==> config.mk <==
export PLATFORM = ihp-sg13g2
export DESIGN_NAME = img_streamer
export DESIGN_NICKNAME = d
export VERILOG_FILES = /design/src/rtl/img_streamer_pkg.sv /design/src/rtl/stream_skid_buf.sv /design/src/rtl/img_streamer.sv
export SDC_FILE = /design/constraint.sdc
export NUM_CORES = 1
export LEC_CHECK = 0
export BUFFER_PORTS_ARGS = -buffer_cell sg13g2_buf_2
export CORE_MARGIN = 22
export CORE_UTILIZATION = 60
export DETAILED_ROUTE_END_ITERATION = 7
export GPL_ROUTABILITY_DRIVEN = 0
export GPL_TIMING_DRIVEN = 1
export PLACE_DENSITY = 0.95
export SLEW_MARGIN = 20
export SYNTH_ARGS = -nofsm -noshare
export SYNTH_HDL_FRONTEND = slang
export SYNTH_SLANG_ARGS = --single-unit
==> constraint.sdc <==
create_clock -name clock -period 2.5 [get_ports clock]
set_input_delay 0.25 -clock clock [delete_from_list [all_inputs] [get_ports clock]]
set_output_delay 0.25 -clock clock [all_outputs]
set_load 0.02 [all_outputs]
==> src/rtl/img_streamer_pkg.sv <==
// Shared definitions for the image-pipeline blocks: controller states,
// skid-buffer depth and a ceil-log2 helper for address widths.
package img_streamer_pkg;

    typedef enum logic [1:0] {
        ST_IDLE   = 2'd0,
        ST_STREAM = 2'd1,
        ST_DRAIN  = 2'd2,
        ST_DONE   = 2'd3
    } stream_state_t;

    localparam int SKID_DEPTH = 3;

    // Never returns less than 1 so a 1x1 image still gets a real address port.
    function automatic int CLOG2(input int value);
        int result;
        result = 0;
        for (int i = 0; i < 31; i++) begin
            if ((1 << i) < value) result = i + 1;
        end
        return (result < 1) ? 1 : result;
    endfunction

endpackage

==> src/rtl/stream_skid_buf.sv <==
// Three-entry in-order buffer between the pixel memory and the output FIFO.
// Accepts a push in the same cycle as a pop even when full.
module stream_skid_buf
    import img_streamer_pkg::*;
#(
    parameter int DWIDTH = 8
) (
    input  logic              clock,
    input  logic              reset,
    input  logic              push,
    input  logic              pop,
    input  logic [DWIDTH-1:0] din,
    output logic [DWIDTH-1:0] dout,
    output logic [1:0]        count
);

    localparam logic [1:0] LAST_SLOT  = 2'(SKID_DEPTH - 1);
    localparam logic [1:0] FULL_COUNT = 2'(SKID_DEPTH);

    logic [DWIDTH-1:0] slots [SKID_DEPTH];
    logic [1:0]        rd_ptr;
    logic [1:0]        wr_ptr;
    logic              do_push;
    logic              do_pop;

    assign do_pop  = pop && (count != 2'd0);
    assign do_push = push && ((count != FULL_COUNT) || do_pop);
    assign dout    = (count != 2'd0) ? slots[rd_ptr] : '0;

    always_ff @(posedge clock) begin
        if (do_push) slots[wr_ptr] <= din;
    end

    always_ff @(posedge clock) begin
        if (!reset) begin
            rd_ptr <= 2'd0;
            wr_ptr <= 2'd0;
            count  <= 2'd0;
        end else begin
            if (do_push) wr_ptr <= (wr_ptr == LAST_SLOT) ? 2'd0 : wr_ptr + 2'd1;
            if (do_pop)  rd_ptr <= (rd_ptr == LAST_SLOT) ? 2'd0 : rd_ptr + 2'd1;
            if (do_push && !do_pop)      count <= count + 2'd1;
            else if (do_pop && !do_push) count <= count - 2'd1;
        end
    end

endmodule

==> src/rtl/img_streamer.sv <==
// Streams one frame of pixels from a synchronous-read memory into an output
// FIFO in raster order, tolerating arbitrary FIFO back-pressure.
module img_streamer
    import img_streamer_pkg::*;
#(
    parameter  int DWIDTH     = 8,
    parameter  int IMG_WIDTH  = 720,
    parameter  int IMG_HEIGHT = 540,
    localparam int AW         = CLOG2(IMG_WIDTH * IMG_HEIGHT)
) (
    input  logic              clock,
    input  logic              reset,
    input  logic              start,
    output logic              busy,
    output logic              done,
    output logic [15:0]       frame_count,
    output logic              mem_rd_en,
    output logic [AW-1:0]     mem_addr,
    input  logic [DWIDTH-1:0] mem_dout,
    output logic              fifo_out_wr_en,
    output logic [DWIDTH-1:0] fifo_out_din,
    input  logic              fifo_out_full
);

    localparam logic [AW-1:0] LAST_ADDR = AW'(IMG_WIDTH * IMG_HEIGHT - 1);

    stream_state_t     state;
    stream_state_t     state_next;
    logic [AW-1:0]     addr_q;
    logic              inflight_q;
    logic [15:0]       frame_cnt_q;
    logic [1:0]        buf_count;
    logic [DWIDTH-1:0] buf_head;
    logic [2:0]        pending;
    logic              drain_empty;

    stream_skid_buf #(
        .DWIDTH (DWIDTH)
    ) u_skid (
        .clock  (clock),
        .reset  (reset),
        .push   (inflight_q),
        .pop    (fifo_out_wr_en),
        .din    (mem_dout),
        .dout   (buf_head),
        .count  (buf_count)
    );

    // Reads are throttled so buffered plus returning pixels never exceed three.
    assign pending        = {1'b0, buf_count} + {2'b00, inflight_q};
    assign fifo_out_wr_en = (buf_count != 2'd0) && !fifo_out_full;
    assign fifo_out_din   = buf_head;
    assign mem_addr       = addr_q;
    assign frame_count    = frame_cnt_q;

    // Leave DRAIN on the cycle that writes the final pixel so done follows it directly.
    assign drain_empty = !inflight_q &&
                         ((buf_count == 2'd0) || ((buf_count == 2'd1) && fifo_out_wr_en));

    always_comb begin
        state_next = state;
        busy       = 1'b1;
        done       = 1'b0;
        mem_rd_en  = 1'b0;
        case (state)
            ST_IDLE: begin
                busy = 1'b0;
                if (start) state_next = ST_STREAM;
            end
            ST_STREAM: begin
                mem_rd_en = (pending <= 3'd2);
                if (mem_rd_en && (addr_q == LAST_ADDR)) state_next = ST_DRAIN;
            end
            ST_DRAIN: begin
                if (drain_empty) state_next = ST_DONE;
            end
            ST_DONE: begin
                done       = 1'b1;
                state_next = ST_IDLE;
            end
            default: state_next = ST_IDLE;
        endcase
    end

    always_ff @(posedge clock) begin
        if (!reset) begin
            state       <= ST_IDLE;
            addr_q      <= '0;
            inflight_q  <= 1'b0;
            frame_cnt_q <= 16'd0;
        end else begin
            state      <= state_next;
            inflight_q <= mem_rd_en;
            if (mem_rd_en) addr_q <= (addr_q == LAST_ADDR) ? '0 : addr_q + AW'(1);
            if ((state == ST_IDLE) && start) addr_q <= '0;
            if (state == ST_DONE) frame_cnt_q <= frame_cnt_q + 16'd1;
        end
    end

endmodule

# Yosys cells after proc, flatten, opt, wreduce, memory -nomap -nowiden
# Memory sizes are Yosys's and may differ from the RTL's. A register that Yosys moved wholly into a read port is not among the register bits.
# Cells that the tools add are included.
[totals] wordCells=66 n_memories=1 reg_bits=44 in_bits=12 output_inout_bits=47 ram_bits=24
[op_classes] add_sub_neg=7 mux=17 reduce_logical=21 n_lt_le_gt_ge=1 bitwise=1 n_eq_ne=11
[memory_table] name="u_skid.slots" depth=3 width=8 read_ports=1 rd_ports_with_merged_regs=1 write_ports=1 line_no="stream_skid_buf.sv:20" rtl="logic [DWIDTH-1:0] slots [SKID_DEPTH];"
[op_table] op="adder 19 x 1 -> 19 bit, second input constant" count=1
[op_table] op="== test 19 bit, second input constant" count=1
[op_table] op="two-way mux 19 bit" count=1
[op_table] op="two-way mux 2 bit" count=9
[op_table] op="adder 16 x 1 -> 16 bit, second input constant" count=1
[op_table] op="logical AND 1 bit" count=9
[op_table] op="== test 2 bit, second input constant" count=4
[op_table] op="two-way mux 8 bit" count=1
[op_table] op="!= test 2 bit, second input constant" count=4
[op_table] op="case mux 2 bit (4 select lines)" count=1
[op_table] op="adder 2 x 1 -> 2 bit, second input constant" count=3
[op_table] op="two-way mux 1 bit" count=5
[op_table] op="== test 2 x 1 -> 1 bit, second input constant" count=2
[op_table] op="zero test 1 bit" count=4
[op_table] op="zero test 2 bit" count=2
[op_table] op="nonzero test 2 bit" count=2
[op_table] op="adder 2 x 1 -> 3 bit" count=1
[op_table] op="less-or-equal comparator 3 x 2 -> 1 bit, second input constant" count=1
[op_table] op="AND reduction 3 bit" count=1
[op_table] op="logical OR 1 bit" count=2
[op_table] op="OR reduction 2 bit" count=1
[op_table] op="subtractor 2 x 1 -> 2 bit, second input constant" count=1
[op_table] op="inverter 1 bit" count=1

# Longest topological paths before layout
# Gate-level depths: netlist (run 1).
[logic_depth] depth_word=9 ltp_mapped=8 depth_no_buf=4

# Cells and area by module
# Synthesis (run 1) repeated with hierarchy kept, for this count alone.
[unflattened] hier_cells=356 area_unflattened_um2=6564.5
[by_module_without_submodules] module="img_streamer" instances=1 area_per_inst_um2=3801.2 cells_each=227 seq_area_each_um2=1861.6
[by_module_without_submodules] module="stream_skid_buf" instances=1 area_per_inst_um2=2763.3 cells_each=129 seq_area_each_um2=1567.6

# Worst setup path after synthesis (run 1)
# Ideal clock, no wire load.
[synth_timing] path_type="register to register" from="register addr_q[9], in the netlist mem_addr[9]" to="register addr_q[14], in the netlist mem_addr[14]" period_less_slack_ns=1.158 required_ns=2.378 slack_ns=1.342 setup_ns=0.122 stages_incl_launch_ff=7 t_arrival_ns=1.035 path_buffers=2 cell_sequence="dfrbpq_1 -> and4_1 -> buf_8 -> nand4_1 -> o21ai_1 -> buf_4 -> o21ai_1"
[synth_between] elab_chain_len=2 word_cells_on_any_way=3 cone_classes="add/sub: 1; eq/ne: 1; mux: 1"
[synth_rtl] element="start, declared" line_no="img_streamer.sv:29" rtl="logic [AW-1:0] addr_q;"
[synth_rtl] element="start signal, assigned" line_no="img_streamer.sv:94" rtl="if (mem_rd_en) addr_q <= (addr_q == LAST_ADDR) ? '0 : addr_q + AW'(1);"
[synth_rtl] element="adder 19 x 1 -> 19 bit / == test 19 bit (equally long branches)" line_no="img_streamer.sv:94"
[synth_rtl] element="two-way mux 19 bit *" line_no="img_streamer.sv:94"
# Every way passes the cells marked *; elsewhere a longest branch is shown, timed or not.
# A chain may end at the register's enable or synchronous reset.

# Worst setup path in the final report (run 1)
[layout_timing] from="register u_skid.count[0]" to="register addr_q[11], in the netlist mem_addr[11]"
[layout_between] elab_chain_len=3
[layout_rtl] element="start, declared" line_no="stream_skid_buf.sv:14" rtl="output logic [1:0] count"
[layout_rtl] element="start signal, assigned" line_no="stream_skid_buf.sv:42" rtl="if (do_push && !do_pop) count <= count + 2'd1;"
[layout_rtl] element="start signal, assigned" line_no="stream_skid_buf.sv:43" rtl="else if (do_pop && !do_push) count <= count - 2'd1;"
[layout_rtl] element="adder 2 x 1 -> 3 bit" line_no="img_streamer.sv:50" rtl="assign pending = {1'b0, buf_count} + {2'b00, inflight_q};"
[layout_rtl] element="less-or-equal comparator 3 x 2 -> 1 bit" line_no="img_streamer.sv:71" rtl="mem_rd_en = (pending <= 3'd2);"
[layout_rtl] element="two-way mux 1 bit" line_no="img_streamer.sv:65" rtl="case (state)"
# Every way passes these cells.

==> results of run 1 <==
[registers in the layout, summed over array words and instances (netlist names), named ones only]
name / count
mem_addr: 19
u_skid.wr_ptr: 2
u_skid.slots: 24
frame_count: 16
u_skid.count: 2
u_skid.rd_ptr: 2
state: 2
inflight_q: 1
[per-layer routing]
layer	up-vias	track usage
Metal3	40	0.101
Metal5	-	0
Metal4	0	0
Metal1	1488	-
Metal2	1237	0.197
[cell usage after synthesis (2+ instances only)]
| cell type | number | area share |
|---|---|---|
| sg13g2_inv_1 | 6 | 0.0051 |
| sg13g2_and3_1 | 5 | 0.0099 |
| sg13g2_xor2_1 | 8 | 0.018 |
| sg13g2_dfrbpq_1 | 70 | 0.54 |
| sg13g2_xnor2_1 | 12 | 0.027 |
| sg13g2_nor4_1 | 7 | 0.012 |
| sg13g2_or3_1 | 9 | 0.018 |
| sg13g2_a21oi_1 | 20 | 0.028 |
| sg13g2_nor2_1 | 36 | 0.041 |
| sg13g2_nand3b_1 | 7 | 0.014 |
| sg13g2_a21o_1 | 2 | 0.0040 |
| sg13g2_nor3_1 | 3 | 0.0043 |
| sg13g2_mux2_1 | 33 | 0.094 |
| sg13g2_nand3_1 | 12 | 0.017 |
| sg13g2_or4_1 | 3 | 0.0068 |
| sg13g2_buf_8 | 2 | 0.0074 |
| sg13g2_buf_1 | 12 | 0.014 |
| sg13g2_nand2b_1 | 12 | 0.017 |
| sg13g2_o21ai_1 | 32 | 0.045 |
| sg13g2_buf_2 | 2 | 0.0028 |
| sg13g2_nand4_1 | 15 | 0.026 |
| sg13g2_buf_4 | 4 | 0.0091 |
| sg13g2_and2_1 | 8 | 0.011 |
| sg13g2_and4_1 | 4 | 0.0091 |
| sg13g2_nand2_1 | 11 | 0.012 |
[through the flow]
step	utilization	setup WS (ps)	hold slack, ps	power (W)
after floorplan	-	1340	296	0.00178
after global placement	0.701	1100	306	0.00181
after detailed placement	0.701	942	309	0.00182
after CTS	0.744	929	82.4	0.00262
after global routing	0.744	773	63.1	0.00268
final	0.744	883	94.8	0.00261
[where the power goes]
group / internal [W] / switching (W) / total, W
registers: 0.00162 / 0.0000299 / 0.00165
logic: 0.0000827 / 0.0000707 / 0.000153
clock network: 0.000494 / 0.000307 / 0.000800
total: 0.00220 / 0.000407 / 0.00261
[worst max path at each step]
stage,startpoint,cells after the start,to
6_report,u_skid.count[0],6,mem_addr[11]
2_1_floorplan,mem_addr[9],6,mem_addr[14]
3_5_place_dp,u_skid.count[0],6,mem_addr[11]
3_3_place_gp,u_skid.count[0],6,mem_addr[12]
5_1_grt,u_skid.count[0],6,mem_addr[11]
4_1_cts,u_skid.count[0],6,mem_addr[11]
[cell families after synthesis]
family / Yosys count / share of synthesized area
simple gates: 135 / 0.204
flops: 70 / 0.536
compound gates: 55 / 0.0800
mux: 33 / 0.0937
buf+inv: 27 / 0.0392
xor+xnor: 20 / 0.0454
other cells: 1 / 0.00114
[area by class of cell]
cell class	count	area (sq um)
Clock buffer	17	392
Clock inverter	10	54.4
Fill cell	456	2680
Inverter	7	39.9
Multi-Input combinational cell	243	2710
Sequential cell	70	3430
Tie cell	70	508
Timing Repair Buffer	78	671
==> impl_metrics.py, run 1 <==
metrics = {
    "clocking": {
        "clk_transition_reported_paths_ps": 30,
        "cts-buffers-inserted": 17,
        "post_cts.repair.setup_buffers": 0,
        "clock_latency_on_the_worst_skew_pair_ps": 330,
        "clockBufferDepth": 2,
        "cts.hold.buffers_added": 0,
        "cts-root-buf": "sg13g2_buf_4",
        "tritoncts": "done",
        "resized_cells_post_cts": 0,
        "tritoncts_num_sinks": 70,
        "htree_num_levels": 4,
    },
    "timing": {
        "final_min_period_ps": 1620,
        "fin_worst_skew_ps": 4.97,
        "slew-limit-headroom": 0.789,
        "rsz0062_at_grt": "false",
        "final.period_utilization": 0.647,
        "setup_viol_count_final": 0,
        "tns_ps": 0,
        "fanout_violations": 1,
        "fmaxAchievable_mhz": 618,
        "final_max_slew_viols": 0,
        "slew_at_the_pin_closest_to_its_max_slew_limit_ps": 530,
        "timing_hold_violations_final": 0,
    },
    "run": {
        "drv.max_cap_violation_count": 0,
    },
    "die": {
        "num_io_pins": 59,
        "chipWidth_microns": 147,
        "row_count": 27,
        "initial_standard_cell_utilization_of_the_core": 0.610,
        "num_tap_cells": 0,
        "die_height_microns": 147,
        "core_region_area_sq_um": 10500,
        "fp.dieArea_sq_um": 21700,
    },
    "global_routing": {
        "global_route.usage.total": 0.0714,
        "grt-ovfl-total": 0,
        "via_count_of_the_first_global_routing_pass": 2819,
        "antenna_found_initial": 0,
        "grt_first_pass_wirelength_microns": 17400,
        "grt_max_degree": 17,
    },
    "worst_setup_path": {
        "reg2reg_start": "u_skid.count[0]",
        "worstPathBufferInverterCount": 2,
        "timing.reg2reg.setup_slack_ps": 880,
        "critical_path.slowest_cell": "sg13g2_o21ai_1",
        "critical_path.reg2reg.endpoint": "mem_addr[11]",
        "path_common_cell": "sg13g2_buf_1",
        "endpoint_required_time_on_the_critical_path_ps": 2700,
        "path_delay_family": "simple AND/OR/NAND/NOR gates",
        "cpPeakStageDelay_ps": 330,
        "critical_path.endpoint_type": "register",
        "arrival_ps": 1820,
        "crit_type": "register to register",
        "path_max_fanout": 8,
        "cp_cell_sequence": "o21ai_1 > nand4_1 > buf_1 > buf_1 > or3_1 > a21oi_1",
        "worstRegToRegCells": 6,
        "start_kind": "register",
    },
    "detailed_routing": {
        "highest-signal-layer": "Metal4",
        "drt-initial-drc-count": 175,
        "total_via_count_after_detailed_routing": 2765,
        "detail_route.wl_per_cell_microns": 22.3,
        "route.metal3.wl_microns": 4250,
        "antenna_left": 0,
        "route.detailed.drc": 0,
        "totalWireLength_microns": 11000,
        "metal4RoutedLength_microns": 149,
        "via_per_inst": 5.59,
        "detailedRoute.firstPassIterationCount": 4,
        "metal2Wirelength_microns": 6640,
    },
    "synth": {
        "post_synthesis_register_bit_count": 70,
        "postSynthAreaPerCell_sq_um": 18.7,
        "netlist_area_sq_um": 6390,
        "yosysUniqueCellTypes": 31,
        "share_of_the_yosys_chip_area_belonging_to_registers": 0.536,
        "synth-warning-count": 1,
        "syn-instance-count": 341,
        "synthFlopType": "sg13g2_dfrbpq_1",
    },
    "placement": {
        "port-buffer-count": 58,
        "place.detailed.hpwl_microns": 8420,
        "dp.cells": 468,
        "detailed_place.area_sq_um": 7350,
    },
    "pwr": {
        "irDropWorstVdd_mv": 4.15,
        "power_leakage_nw": 213,
        "power_density_nw_per_um2": 334,
    },
    "worst_hold_path": {
        "timing.hold.worst.start": "reset",
        "whs_path_depth": 2,
        "holdPathEnd": "state[1]",
        "holdCritPathClass": "primary input to register",
    },
    "layout": {
        "syn_to_final_growth_pct": 22.0,
        "final_layout_size_suffix_gt1_frac": 0.158,
        "antenna_cells": 0,
        "fin_nets": 499,
        "most-common-layout-cells": "70 x sg13g2_dfrbpq_1, 70 x sg13g2_tiehi, 58 x sg13g2_buf_2",
        "post_layout_nonfiller_instances": 495,
        "final_area_sq_um": 7800,
    },
    "outcome": {
        "run_status": "complete, but fails checks",
        "violations": "max-fanout violations",
    },
}
(Power assumes the default switching activity.)
==> run 2: changes to the inputs <==
CORE_UTILIZATION = 51   (was 60)
PLACE_DENSITY = 0.89   (was 0.95)
clock period = 1.3 ns   (was 2.5 ns; I/O delays follow)
==> run 2 against run 1 <==
The run still ends with max-fanout violations unresolved. Critical path type is now register to output port. Sequential power rose by 93%. Worst hold slack improved by 3.4 ps. Wire length up 2.6%. Utilization decreased by 8.7 points. Final area up 3.2%. Non-clock buffer count increased by 20. Flip-flop and latch count unchanged.
==> impl_metrics.py, run 2 (same netlist as run 1, synthesis figures left out) <==
metrics = {
    "outcome": {
        "run_status": "complete, but fails checks",
        "violations": "max-fanout violations",
    },
    "layout": {
        "multiInputGateArea_sq_um": 2710,
        "final_layout_size_suffix_gt1_frac": 0.177,
        "largest_register": "u_skid.slots",
        "fill_cells": 605,
        "final_core_util": 0.657,
        "layout.cells.most_common": "sg13g2_tiehi",
        "syn_to_final_growth_pct": 25.9,
        "area_of_all_sequential_standard_cells_sq_um": 3430,
        "antenna_cells": 0,
        "fin_nets": 519,
        "largest_register_ffs": 24,
        "most-common-layout-cells": "70 x sg13g2_tiehi, 67 x sg13g2_dfrbpq_1, 65 x sg13g2_buf_2",
        "post_layout_nonfiller_instances": 515,
    },
    "detailed_routing": {
        "detail_route.wl_per_cell_microns": 22.0,
        "total_via_count_after_detailed_routing": 2784,
        "antenna_left": 0,
        "drt-initial-drc-count": 134,
        "totalWireLength_microns": 11300,
        "route.detailed.drc": 0,
        "via_per_inst": 5.41,
        "detailedRoute.firstPassIterationCount": 4,
    },
    "clocking": {
        "tritoncts_num_sinks": 70,
        "cts-root-buf": "sg13g2_buf_4",
        "tritoncts": "done",
        "clock_latency_on_the_worst_skew_pair_ps": 330,
        "clockBufferDepth": 2,
        "clk_transition_reported_paths_ps": 30,
        "htree_num_levels": 4,
        "cts-buffers-inserted": 17,
    },
    "pwr": {
        "power_density_nw_per_um2": 624,
        "irDropWorstVdd_mv": 5.89,
        "power_leakage_nw": 310,
    },
    "worst_setup_path": {
        "critical_path.endpoint_type": "output port",
        "path_max_fanout": 7,
        "crit_type": "register to output port",
        "start_kind": "register",
        "timing.reg2reg.setup_slack_ps": 110,
        "worst_setup_path_startpoint": "state[0]",
        "arrival_ps": 1100,
        "reg2reg_start": "mem_addr[0]",
        "endpoint_required_time_on_the_critical_path_ps": 1170,
    },
    "timing": {
        "fanout_violations": 1,
        "rsz0062_at_grt": "true",
        "final_max_slew_viols": 0,
        "timing_hold_violations_final": 0,
        "final_min_period_ps": 1230,
        "fmaxAchievable_mhz": 815,
        "setup_viol_count_final": 0,
        "slew_at_the_pin_closest_to_its_max_slew_limit_ps": 448,
        "slew-limit-headroom": 0.821,
        "final.period_utilization": 0.943,
        "fin_worst_skew_ps": 2.17,
    },
    "worst_hold_path": {
        "holdCritPathClass": "primary input to register",
        "timing.hold.worst.start": "start",
    },
    "placement": {
        "place.detailed.hpwl_microns": 8670,
        "port-buffer-count": 58,
        "dp.cells": 477,
    },
    "die": {
        "row_count": 29,
        "fp.dieArea_sq_um": 24300,
        "initial_standard_cell_utilization_of_the_core": 0.521,
        "num_tap_cells": 0,
        "num_io_pins": 59,
        "die_height_microns": 156,
        "chipWidth_microns": 156,
        "core_region_area_sq_um": 12300,
    },
    "global_routing": {
        "grt_max_degree": 17,
        "global_route.usage.total": 0.0654,
        "via_count_of_the_first_global_routing_pass": 2875,
        "antenna_found_initial": 0,
        "grt-ovfl-total": 0,
        "grt_first_pass_wirelength_microns": 17700,
    },
    "run": {
        "drv.max_cap_violation_count": 0,
    },
}
## run 2: cell types whose count changed in the layout (fill, tap and decap cells not counted)
cell / delta
sg13g2_dfrbpq_2: +3
sg13g2_and3_1: -1
sg13g2_buf_2: +7
sg13g2_dfrbpq_1: -3
sg13g2_nor2_1: -1
sg13g2_and3_2: +1
sg13g2_nor2_2: +1
sg13g2_and2_1: -1
sg13g2_dlygate4sd3_1: +9
sg13g2_and2_2: +1
sg13g2_buf_1: +4
## run 2: worst paths after layout
kind,cells after the start,to
worst min register to register,1,u_skid.slots[2][3]
worst max-delay path,4,mem_rd_en
worst min-delay path,4,state[0]
worst max register to register,6,mem_addr[9]
## run 2: critical path: stages (launching register included)
cell and delay, ps:
sg13g2_dfrbpq_2 220, sg13g2_nor2b_2 130, sg13g2_buf_1 150, sg13g2_and2_2 150, sg13g2_buf_2 110
## run 2: stage by stage
stage / power (W) / TNS (ps) / worst slack [ps] / instance area [sq um] / hold slack (ps)
2_1_floorplan: 0.00342 / 0 / 142 / 6890 / 217
3_3_place_gp: 0.00348 / 0 / 149 / 7420 / 308
3_5_place_dp: 0.00350 / 0 / 98.4 / 7420 / 310
4_1_cts: 0.00505 / 0 / 8.11 / 7980 / 0.908
5_1_grt: 0.00518 / -21.2 / -19.6 / 8050 / 88.7
6_report: 0.00502 / 0 / 73.6 / 8050 / 98.3
## run 2: report_power, final
group,switching [W],total [W],internal (W)
Combinational,0.000135,0.000312,0.000176
Clock,0.000580,0.00153,0.000949
Sequential,0.0000579,0.00318,0.00312
Total,0.000773,0.00502,0.00425
## run 2: final cells by class
type | count | area share
sequential | 70 | 0.427
multi-input combinational | 243 | 0.337
clock inverter | 10 | 0.00676
tie | 70 | 0.0631
inverter | 7 | 0.00496
clock buffer | 17 | 0.0487
timing repair buffer | 98 | 0.113
## run 2: timing repair
item / 4_1_cts / 5_1_grt
setup endpoints to repair: 9 / 9
pin swaps: 0 / 1
hold endpoints to repair: 10 / 9
hold buffers: 6 / 3
gates resized for setup: 4 / 6
setup buffers: 0 / 2
## run 2: routing by layer
metal	vias up	track usage	part of all wire	routed length [microns]
Metal5	-	0	0	0
Metal4	0	0	0.012	136
Metal3	33	0.0938	0.41	4620
Metal2	1215	0.179	0.58	6570
Metal1	1536	-	-	-
